$ cat src/rtl/msg_echo_resp.sv
// Four-phase message responder: checks redundancy and destination, then echoes dat+DAT_INC back to the sender.
// Latency: i0_ack rises 2 edges after the request is sampled; o0_req rises 2 edges after i0_req is released.
// Backpressure: one message in flight; a stale high o0_ack holds off o0_req. Optional MSG_ECHO_SEQ_CHECK_EN adds a data-sequence check.
`ifndef NS_ADDRESS_SIZE
`define NS_ADDRESS_SIZE 8
`endif
`ifndef NS_DATA_SIZE
`define NS_DATA_SIZE 8
`endif
`ifndef NS_REDUN_SIZE
`define NS_REDUN_SIZE 4
`endif

module msg_echo_resp #(
    parameter int MY_ADDR = 10,
    parameter int DAT_INC = 1,
    parameter int ASZ     = `NS_ADDRESS_SIZE,
    parameter int DSZ     = `NS_DATA_SIZE,
    parameter int RSZ     = `NS_REDUN_SIZE
) (
    input  logic           i_clk,
    input  logic           reset,
    input  logic [ASZ-1:0] i0_src,
    input  logic [ASZ-1:0] i0_dst,
    input  logic [DSZ-1:0] i0_dat,
    input  logic [RSZ-1:0] i0_red,
    input  logic           i0_req,
    output logic           i0_ack,
    output logic [ASZ-1:0] o0_src,
    output logic [ASZ-1:0] o0_dst,
    output logic [DSZ-1:0] o0_dat,
    output logic [RSZ-1:0] o0_red,
    output logic           o0_req,
    input  logic           o0_ack,
    output logic [3:0]     dbg_leds,
    output logic [3:0]     dbg_disp0,
    output logic [3:0]     dbg_disp1
);

    localparam int MW = 2*ASZ + DSZ;

    // XOR-fold of {src,dst,dat} into RSZ-bit chunks.
    function automatic logic [RSZ-1:0] calc_redun(input logic [ASZ-1:0] s,
                                                  input logic [ASZ-1:0] d,
                                                  input logic [DSZ-1:0] x);
        logic [MW-1:0]  v;
        logic [RSZ-1:0] r;
        v = {s, d, x};
        r = '0;
        for (int k = 0; k < (MW + RSZ - 1) / RSZ; k++) begin
            r = r ^ RSZ'(v >> (k * RSZ));
        end
        return r;
    endfunction

    typedef enum logic [2:0] {S_IDLE, S_CHECK, S_ACK, S_SEND, S_REL} state_t;

    state_t         state_q, state_d;
    logic [ASZ-1:0] lat_src_q, lat_src_d;
    logic [ASZ-1:0] lat_dst_q, lat_dst_d;
    logic [DSZ-1:0] lat_dat_q, lat_dat_d;
    logic [RSZ-1:0] lat_red_q, lat_red_d;
    logic           msg_ok_q, msg_ok_d;
    logic           i0_ack_q, i0_ack_d;
    logic           o0_req_q, o0_req_d;
    logic [ASZ-1:0] o0_src_q, o0_src_d;
    logic [ASZ-1:0] o0_dst_q, o0_dst_d;
    logic [DSZ-1:0] o0_dat_q, o0_dat_d;
    logic [RSZ-1:0] o0_red_q, o0_red_d;
    logic           err_red_q, err_red_d;
    logic           err_dst_q, err_dst_d;
    logic [3:0]     err_cnt_q, err_cnt_d;
    logic [DSZ-1:0] rep_cnt_q, rep_cnt_d;
    logic           busy_q, busy_d;
    logic           err_seq;

`ifdef MSG_ECHO_SEQ_CHECK_EN
    logic           err_seq_q, err_seq_d;
    logic [DSZ-1:0] last_dat_q, last_dat_d;
    logic           seen_q, seen_d;
    assign err_seq = err_seq_q;
`else
    assign err_seq = 1'b0;
`endif

    logic           red_bad, dst_bad, cnt_inc;
    logic [DSZ-1:0] reply_dat;

    assign red_bad   = lat_red_q != calc_redun(lat_src_q, lat_dst_q, lat_dat_q);
    assign dst_bad   = lat_dst_q != ASZ'(MY_ADDR);
    assign reply_dat = lat_dat_q + DSZ'(DAT_INC);

    always_comb begin
        state_d   = state_q;
        lat_src_d = lat_src_q;
        lat_dst_d = lat_dst_q;
        lat_dat_d = lat_dat_q;
        lat_red_d = lat_red_q;
        msg_ok_d  = msg_ok_q;
        i0_ack_d  = i0_ack_q;
        o0_req_d  = o0_req_q;
        o0_src_d  = o0_src_q;
        o0_dst_d  = o0_dst_q;
        o0_dat_d  = o0_dat_q;
        o0_red_d  = o0_red_q;
        err_red_d = err_red_q;
        err_dst_d = err_dst_q;
        err_cnt_d = err_cnt_q;
        rep_cnt_d = rep_cnt_q;
        cnt_inc   = 1'b0;
`ifdef MSG_ECHO_SEQ_CHECK_EN
        err_seq_d  = err_seq_q;
        last_dat_d = last_dat_q;
        seen_d     = seen_q;
`endif
        case (state_q)
            S_IDLE: begin
                if (i0_req && !i0_ack_q) begin
                    lat_src_d = i0_src;
                    lat_dst_d = i0_dst;
                    lat_dat_d = i0_dat;
                    lat_red_d = i0_red;
                    state_d   = S_CHECK;
                end
            end
            S_CHECK: begin
                err_red_d = err_red_q | red_bad;
                err_dst_d = err_dst_q | dst_bad;
                msg_ok_d  = !(red_bad || dst_bad);
                cnt_inc   = red_bad || dst_bad;
`ifdef MSG_ECHO_SEQ_CHECK_EN
                // Sequence errors still produce a reply; only valid messages advance last_dat.
                if (!(red_bad || dst_bad)) begin
                    if (seen_q && (lat_dat_q != last_dat_q + DSZ'(1))) begin
                        err_seq_d = 1'b1;
                        cnt_inc   = 1'b1;
                    end
                    last_dat_d = lat_dat_q;
                    seen_d     = 1'b1;
                end
`endif
                if (cnt_inc && (err_cnt_q != 4'hF)) begin
                    err_cnt_d = err_cnt_q + 4'd1;
                end
                i0_ack_d = 1'b1;
                state_d  = S_ACK;
            end
            S_ACK: begin
                if (!i0_req) begin
                    i0_ack_d = 1'b0;
                    if (msg_ok_q) begin
                        o0_src_d = ASZ'(MY_ADDR);
                        o0_dst_d = lat_src_q;
                        o0_dat_d = reply_dat;
                        o0_red_d = calc_redun(ASZ'(MY_ADDR), lat_src_q, reply_dat);
                        state_d  = S_SEND;
                    end else begin
                        state_d  = S_IDLE;
                    end
                end
            end
            S_SEND: begin
                if (!o0_req_q && !o0_ack) begin
                    o0_req_d = 1'b1;
                end else if (o0_req_q && o0_ack) begin
                    o0_req_d = 1'b0;
                    state_d  = S_REL;
                end
            end
            S_REL: begin
                if (!o0_ack) begin
                    rep_cnt_d = rep_cnt_q + DSZ'(1);
                    state_d   = S_IDLE;
                end
            end
            default: state_d = S_IDLE;
        endcase
        busy_d = state_d != S_IDLE;
    end

    always_ff @(posedge i_clk) begin
        if (reset) begin
            state_q   <= S_IDLE;
            lat_src_q <= '0;
            lat_dst_q <= '0;
            lat_dat_q <= '0;
            lat_red_q <= '0;
            msg_ok_q  <= 1'b0;
            i0_ack_q  <= 1'b0;
            o0_req_q  <= 1'b0;
            o0_src_q  <= '0;
            o0_dst_q  <= '0;
            o0_dat_q  <= '0;
            o0_red_q  <= '0;
            err_red_q <= 1'b0;
            err_dst_q <= 1'b0;
            err_cnt_q <= '0;
            rep_cnt_q <= '0;
            busy_q    <= 1'b0;
`ifdef MSG_ECHO_SEQ_CHECK_EN
            err_seq_q  <= 1'b0;
            last_dat_q <= '0;
            seen_q     <= 1'b0;
`endif
        end else begin
            state_q   <= state_d;
            lat_src_q <= lat_src_d;
            lat_dst_q <= lat_dst_d;
            lat_dat_q <= lat_dat_d;
            lat_red_q <= lat_red_d;
            msg_ok_q  <= msg_ok_d;
            i0_ack_q  <= i0_ack_d;
            o0_req_q  <= o0_req_d;
            o0_src_q  <= o0_src_d;
            o0_dst_q  <= o0_dst_d;
            o0_dat_q  <= o0_dat_d;
            o0_red_q  <= o0_red_d;
            err_red_q <= err_red_d;
            err_dst_q <= err_dst_d;
            err_cnt_q <= err_cnt_d;
            rep_cnt_q <= rep_cnt_d;
            busy_q    <= busy_d;
`ifdef MSG_ECHO_SEQ_CHECK_EN
            err_seq_q  <= err_seq_d;
            last_dat_q <= last_dat_d;
            seen_q     <= seen_d;
`endif
        end
    end

    assign i0_ack    = i0_ack_q;
    assign o0_req    = o0_req_q;
    assign o0_src    = o0_src_q;
    assign o0_dst    = o0_dst_q;
    assign o0_dat    = o0_dat_q;
    assign o0_red    = o0_red_q;
    assign dbg_leds  = {busy_q, err_seq, err_dst_q, err_red_q};
    assign dbg_disp0 = lat_dat_q[3:0];
    assign dbg_disp1 = err_cnt_q;

endmodule
$ cat config.mk
export PLATFORM = ihp-sg13g2
export DESIGN_NAME = msg_echo_resp
export DESIGN_NICKNAME = d
export VERILOG_FILES = /design/src/rtl/msg_echo_resp.sv
export SDC_FILE = /design/constraint.sdc
export NUM_CORES = 1
export LEC_CHECK = 0
export ABC_CLOCK_PERIOD_IN_PS = 1200
export BUFFER_PORTS_ARGS = -buffer_cell sg13g2_buf_2
export CORE_MARGIN = 22
export CORE_UTILIZATION = 40
export DETAILED_ROUTE_END_ITERATION = 8
export HOLD_SLACK_MARGIN = 0.1
export PLACE_DENSITY_LB_ADDON = 0.05
export SLEW_MARGIN = 20
export SYNTH_ARGS = -nofsm -noshare
export SYNTH_HDL_FRONTEND = slang
export SYNTH_SLANG_ARGS = --single-unit
export TNS_END_PERCENT = 1
$ cat constraint.sdc
create_clock -name i_clk -period 1.2 [get_ports i_clk]
set_clock_uncertainty 0.05 [all_clocks]
set_input_delay 0.12 -clock i_clk [delete_from_list [all_inputs] [get_ports i_clk]]
set_output_delay 0.12 -clock i_clk [all_outputs]
set_load 0.05 [all_outputs]
==> results of run 1 <==
==> stage by stage <==
step | setup WS (ps) | cells
after floorplan | -7.51 | 428
after global placement | -149 | 522
after detailed placement | -170 | 522
after CTS | -128 | 592
after global routing | -232 | 591
final | -115 | 591
==> final cells by class <==
| type | count | area (um2) | share of cell area (%) |
|---|---|---|---|
| tie cells | 69 | 501 | 6.09 |
| clock inverters | 2 | 10.9 | 0.132 |
| inverters | 10 | 54.4 | 0.662 |
| multi-input cells | 251 | 2360 | 28.6 |
| clock buffers | 30 | 486 | 5.91 |
| flip-flops and latches | 62 | 3050 | 37.1 |
| repair buffers | 167 | 1760 | 21.4 |
==> layout by cell type (no fill, tap or decap), types with 8 or more instances in the layout <==
master and count:
nor2_1 28, xnor2_1 30, buf_1 62, nand2_1 83, inv_1 12, buf_8 21
buf_2 75, dfrbpq_1 53, tiehi 62, a21oi_1 51, nor3_1 10, dfrbpq_2 9
dlygate4sd3_1 31, buf_4 8
==> kinds of logic (layout without fill, tap and decap cells) <==
kind of cell,after synthesis,count (layout)
buffers and inverters,46,209
XOR/XNOR,36,36
AND/OR/NAND/NOR,152,152
flip-flops,62,62
AO/OA/AOI/OAI,63,63
other,2,69
==> registers in the layout (all words and copies together), names as in the netlist <==
register,cells
i0_ack,1
lat_dat_q,8
dbg_disp1,4
o0_src,1
lat_red_q,4
lat_src_q,8
state_q,3
o0_red,4
err_red_q,1
o0_dat,8
o0_dst,8
lat_dst_q,8
o0_req,1
msg_ok_q,1
err_dst_q,1
busy_q,1
==> power groups by stage <==
stage	clock network (mW)	logic, mW	registers [mW]
after global routing	1.88	0.871	2.98
final	1.76	0.796	2.97
after CTS	1.80	0.757	2.97
after floorplan	0	0.409	3.01
after detailed placement	0	0.650	2.99
after global placement	0	0.646	2.99
==> timing repair <==
item / CTS / global route
setup buffers: 8 / 0
resized for setup: 4 / 13
endpoints found under the hold margin: 42 / 0
endpoints found under the setup margin: 7 / 40
hold buffers: 31 / 0
pin swaps: 14 / 7
==> path summary, 6_finish.rpt <==
path,end,start,slack (ps)
max,dbg_disp1[1]$_SDFFE_PP0P_,lat_src_q[4]$_SDFFE_PP0P_,-110
max reg2reg,dbg_disp1[1]$_SDFFE_PP0P_,lat_src_q[4]$_SDFFE_PP0P_,-110
min reg2reg,err_red_q$_SDFFE_PP0P_,err_red_q$_SDFFE_PP0P_,230
min,err_red_q$_SDFFE_PP0P_,err_red_q$_SDFFE_PP0P_,230
==> layer usage <==
| layer | part of all wire (%) | track usage, % | wire length, um |
|---|---|---|---|
| Metal3 | 48 | 10.8 | 5690 |
| Metal2 | 52 | 14.8 | 6150 |
| Metal5 | 0 | 0 | 0 |
| Metal4 | 0.25 | 0 | 30 |
==> critical path: stages, from the launching register on <==
cell,delay [ps]
dfrbpq_2,200
xnor2_1,130
xnor2_1,170
xnor2_1,120
nand4_1,130
buf_4,120
or2_1,130
a221oi_1,140
==> run_results.csv, run 1 <==
group,metric,value,unit
outcome,status,"complete, but fails checks",
outcome,violations,"fanout limit, setup timing",
timing,fin_crit,1310,ps
cells_and_area,diodes,0,
pwr,pwr-share-comb,14.4,%
cts,cts-root-buf,"buf_4",
timing,relSlewSlack,88.1,%
global_route,grt_pass1_wl,18800,um
cts,htreeDepth,4,
placement,hpwl,9280,um
logic_synthesis,synth_xor_area_share,9.05,%
logic_synthesis,synth_commonest_cells,"83 x nand2_1, 62 x dfrbpq_1, 52 x a21oi_1",
detailed_routing,viasPerCell,4.79,
cts,cts_made_buffers,17,
placement,dpl_cell_area,7100,um2
global_route,grt.overflow.total,0,
logic_synthesis,ys_types,29,
detailed_routing,ant_nets,0,
logic_synthesis,synth_comb_area_leader,"simple AND/OR/NAND/NOR gates",
setup_path,critical_path.startpoint_type,"flip-flop",
cts,cts.sinks,62,
min_path,hp-class,"reg -> reg",
cells_and_area,final_nets,610,
floorplanning,io_pins,74,
pwr,power.switching,1.07,mW
logic_synthesis,synth_compound_area_share,10.3,%
logic_synthesis,synth_cells,361,
setup_path,worstSetupPathType,"reg -> reg",
detailed_routing,drt_iter0_drc,73,
cells_and_area,syn_to_final_growth,42.4,%
timing,setup_viol,8,
detailed_routing,routed_wl,11900,um
timing,rsz0062_at_grt,"true",
setup_path,required,1340,ps
cells_and_area,fillers,808,
global_route,gr-usage-all-layers,6.30,%
min_path,hold_depth,2,
setup_path,crit_arrival,1450,ps
timing,fin_crit_sh,110,%
pwr,finalPower,5.52,mW
timing,finalWorstSetupSlack,-115,ps
floorplanning,initial_core_util,41.1,%
setup_path,r2r_cells,7,
logic_synthesis,yosys-top-cells-area,"dfrbpq_1 53%, nand2_1 10%, a21oi_1 8.2%, xnor2_1 7.5%, buf_1 4.0%",
detailed_routing,vias,2829,
logic_synthesis,synth-seq-area-share,52.6,%
floorplanning,dieArea,26900,um2
timing,fin_setup_tns,-619,ps
pwr,swShare,19.4,%
setup_path,endpoint_kind,"flip-flop",
logic_synthesis,ys_ff_latch,62,
cts,clk_path_buf_depth,2,
global_route,antenna_found_initial,0,
pwr,power.density,671,nW/um2
logic_synthesis,yosys.area_share.simple,21.0,%
timing,max_freq,0.761,GHz
floorplanning,rows,31,
logic_synthesis,yosys_most_used_dff,"dfrbpq_1",
logic_synthesis,synth_largest_area_cell,"dfrbpq_1",
detailed_routing,drc,0,
logic_synthesis,yosys_warnings,1,
detailed_routing,wire_per_inst,20.1,um
run,drv_cap,0,
cts,path_clk_slew,30,ps
global_route,first_global_vias,3081,
cells_and_area,post-route-util,58.5,%
pwr,p_int,4.45,mW
pwr,power.leakage,408,nW
placement,portBuffers,66,
detailed_routing,first_pass_iters,4,
timing,drv_fanout,1,
placement,gp_congestion,0.508,
floorplanning,die_w,164,um
floorplanning,die_h,164,um
floorplanning,tap_cells,0,
cells_and_area,fin_area,8220,um2
timing,worst_pin_slew,299,ps
cts,clk_latency,330,ps
logic_synthesis,synth_most_common_cell,"nand2_1",
pwr,pwr-share-seq,53.8,%
timing,maxSlewViolCount,0,
pwr,pwr-share-clk,31.8,%
cts,cts_tree,"done",
cells_and_area,drive_gt1_share,20.3,%
timing,whs,234,ps
floorplanning,coreArea,14100,um2
setup_path,crit_fanout,3,
pwr,peakVddDrop,16.3,mV
logic_synthesis,synth_mux_area_share,0,%
logic_synthesis,syn_avg_cell_area,16.0,um2
global_route,grt_max_degree,17,
logic_synthesis,netlist_area,5770,um2
timing,final_hold_viol_count,0,
logic_synthesis,synth_top_area_share,52.6,%
No activity file was read; power rests on OpenSTA's default activity.
==> run 2, diff against run 1 <==
- PLACE_DENSITY: unset -> 0.75
- PLACE_DENSITY_LB_ADDON: 0.05 -> unset
==> run 2 against run 1 <==
Register-to-register slack about the same. The flow still finishes with violations (fanout limit, setup timing). Routed wire length up 1.8%. Highest routed layer unchanged. Clock power about the same. Worst hold slack better by 10 ps. Total power is 1.2% lower. Non-clock buffer count unchanged.
==> run_results.csv, run 2 (synthesized netlist as in run 1, its figures left out) <==
group,metric,value,unit
timing,worst_pin_slew,270,ps
timing,finalWorstSetupSlack,-116,ps
floorplanning,dieArea,26900,um2
pwr,power.density,671,nW/um2
timing,fin_crit_sh,110,%
min_path,hp-class,"reg -> reg",
placement,pre_cts_ws,-146,ps
detailed_routing,first_pass_iters,4,
timing,max_freq,0.760,GHz
detailed_routing,vias,2887,
setup_path,critical_path.startpoint_type,"flip-flop",
timing,relSlewSlack,89.2,%
floorplanning,die_w,164,um
cells_and_area,final_nets,610,
global_route,grt_pass1_wl,19000,um
outcome,status,"complete, but fails checks",
placement,hpwl,9220,um
placement,place_inst,520,
timing,final_hold_viol_count,0,
cts,htreeDepth,4,
detailed_routing,ant_nets,0,
detailed_routing,viasPerCell,4.89,
cts,cts_tree,"done",
cells_and_area,fillers,780,
floorplanning,coreArea,14100,um2
cts,cts.sinks,62,
run,drv_cap,0,
floorplanning,tap_cells,0,
cts,clk_path_buf_depth,2,
floorplanning,io_pins,74,
cells_and_area,layout.area.seq,3050,um2
placement,portBuffers,66,
setup_path,crit_arrival,1450,ps
timing,drv_fanout,1,
detailed_routing,wire_per_inst,20.5,um
pwr,power.leakage,418,nW
cells_and_area,syn_to_final_growth,40.8,%
cts,cts_made_buffers,17,
detailed_routing,routed_wl,12100,um
global_route,first_global_vias,3066,
outcome,violations,"fanout limit, setup timing",
cts,clk_latency,330,ps
setup_path,worstSetupPathType,"reg -> reg",
global_route,antenna_found_initial,0,
cts,cts-root-buf,"buf_4",
cts,path_clk_slew,30,ps
placement,gp_congestion,0.520,
detailed_routing,drt_iter0_drc,122,
cells_and_area,multi_input_area,2340,um2
floorplanning,die_h,164,um
timing,fin_crit,1320,ps
setup_path,endpoint_kind,"flip-flop",
cells_and_area,drive_gt1_share,19.0,%
floorplanning,rows,31,
pwr,peakVddDrop,9.87,mV
global_route,gr-usage-all-layers,6.41,%
pwr,finalPower,5.45,mW
cells_and_area,diodes,0,
setup_path,crit_fanout,6,
cells_and_area,layout_commonest_cell,"nand2_1",
global_route,grt.overflow.total,0,
global_route,grt_max_degree,17,
detailed_routing,drc,0,
timing,rsz0062_at_grt,"true",
timing,setup_viol,7,
floorplanning,initial_core_util,41.1,%
cells_and_area,fin_cells,590,
setup_path,required,1330,ps
timing,maxSlewViolCount,0,
cells_and_area,layout.cells.most_common_list,"83 x nand2_1, 77 x buf_2, 66 x buf_1",
[run 2: report_power, final]
group,internal [mW],switching (mW),total (mW)
Clock,1.12,0.625,1.74
Sequential,2.93,0.0434,2.97
Combinational,0.342,0.395,0.737
Total,4.39,1.06,5.45
[run 2: worst paths after layout]
path | startpoint | end | slack, ps | depth (start not counted)
max | lat_src_q[7]$_SDFFE_PP0P_ | dbg_disp1[0]$_SDFFE_PP0P_ | -120 | 7
min | err_dst_q$_SDFFE_PP0P_ | err_dst_q$_SDFFE_PP0P_ | 240 | 2
max reg2reg | lat_src_q[7]$_SDFFE_PP0P_ | dbg_disp1[0]$_SDFFE_PP0P_ | -120 | 7
min reg2reg | err_dst_q$_SDFFE_PP0P_ | err_dst_q$_SDFFE_PP0P_ | 240 | 2
[run 2: critical path: stages, from the launching register on]
cell	delay, ps
dfrbpq_2	190
xnor2_1	100
xnor2_1	160
xnor2_1	130
nand4_1	160
buf_4	120
or2_1	130
a221oi_1	140
[run 2: routing by layer]
| metal | vias up | wire length (um) | track usage [%] |
|---|---|---|---|
| Metal1 | 1589 | - | - |
| Metal2 | 1260 | 6660 | 16.6 |
| Metal5 | - | 0 | 0 |
| Metal3 | 38 | 5180 | 9.72 |
| Metal4 | 0 | 246 | 0.155 |
[run 2: repair_timing]
item                                    CTS  global route
resized for setup                         2             7
hold endpoints to repair                 40             0
pin swaps                                 8             5
setup buffers                             3             5
hold buffers                             31             0
endpoints found under the setup margin    6            13
gates cloned                              0             0
[run 2: cell type report]
| cell class | count | share of cell area, % |
|---|---|---|
| Clock inverter | 2 | 0.134 |
| Timing Repair Buffer | 167 | 20.8 |
| Sequential cell | 62 | 37.6 |
| Tie cell | 69 | 6.16 |
| Multi-Input combinational cell | 251 | 28.8 |
| Clock buffer | 29 | 5.89 |
| Inverter | 10 | 0.670 |
[run 2: metrics by stage]
stage | TNS, ps | utilization, % | hold WS, ps | area [um2]
6_report | -463 | 57.8 | 244 | 8130
5_1_grt | -1390 | 57.8 | 261 | 8130
4_1_cts | -496 | 57.4 | 243 | 8070
3_5_place_dp | -588 | 50.1 | 228 | 7050
3_3_place_gp | -414 | 50.1 | 230 | 7050
2_1_floorplan | -15.0 | - | 158 | 6270
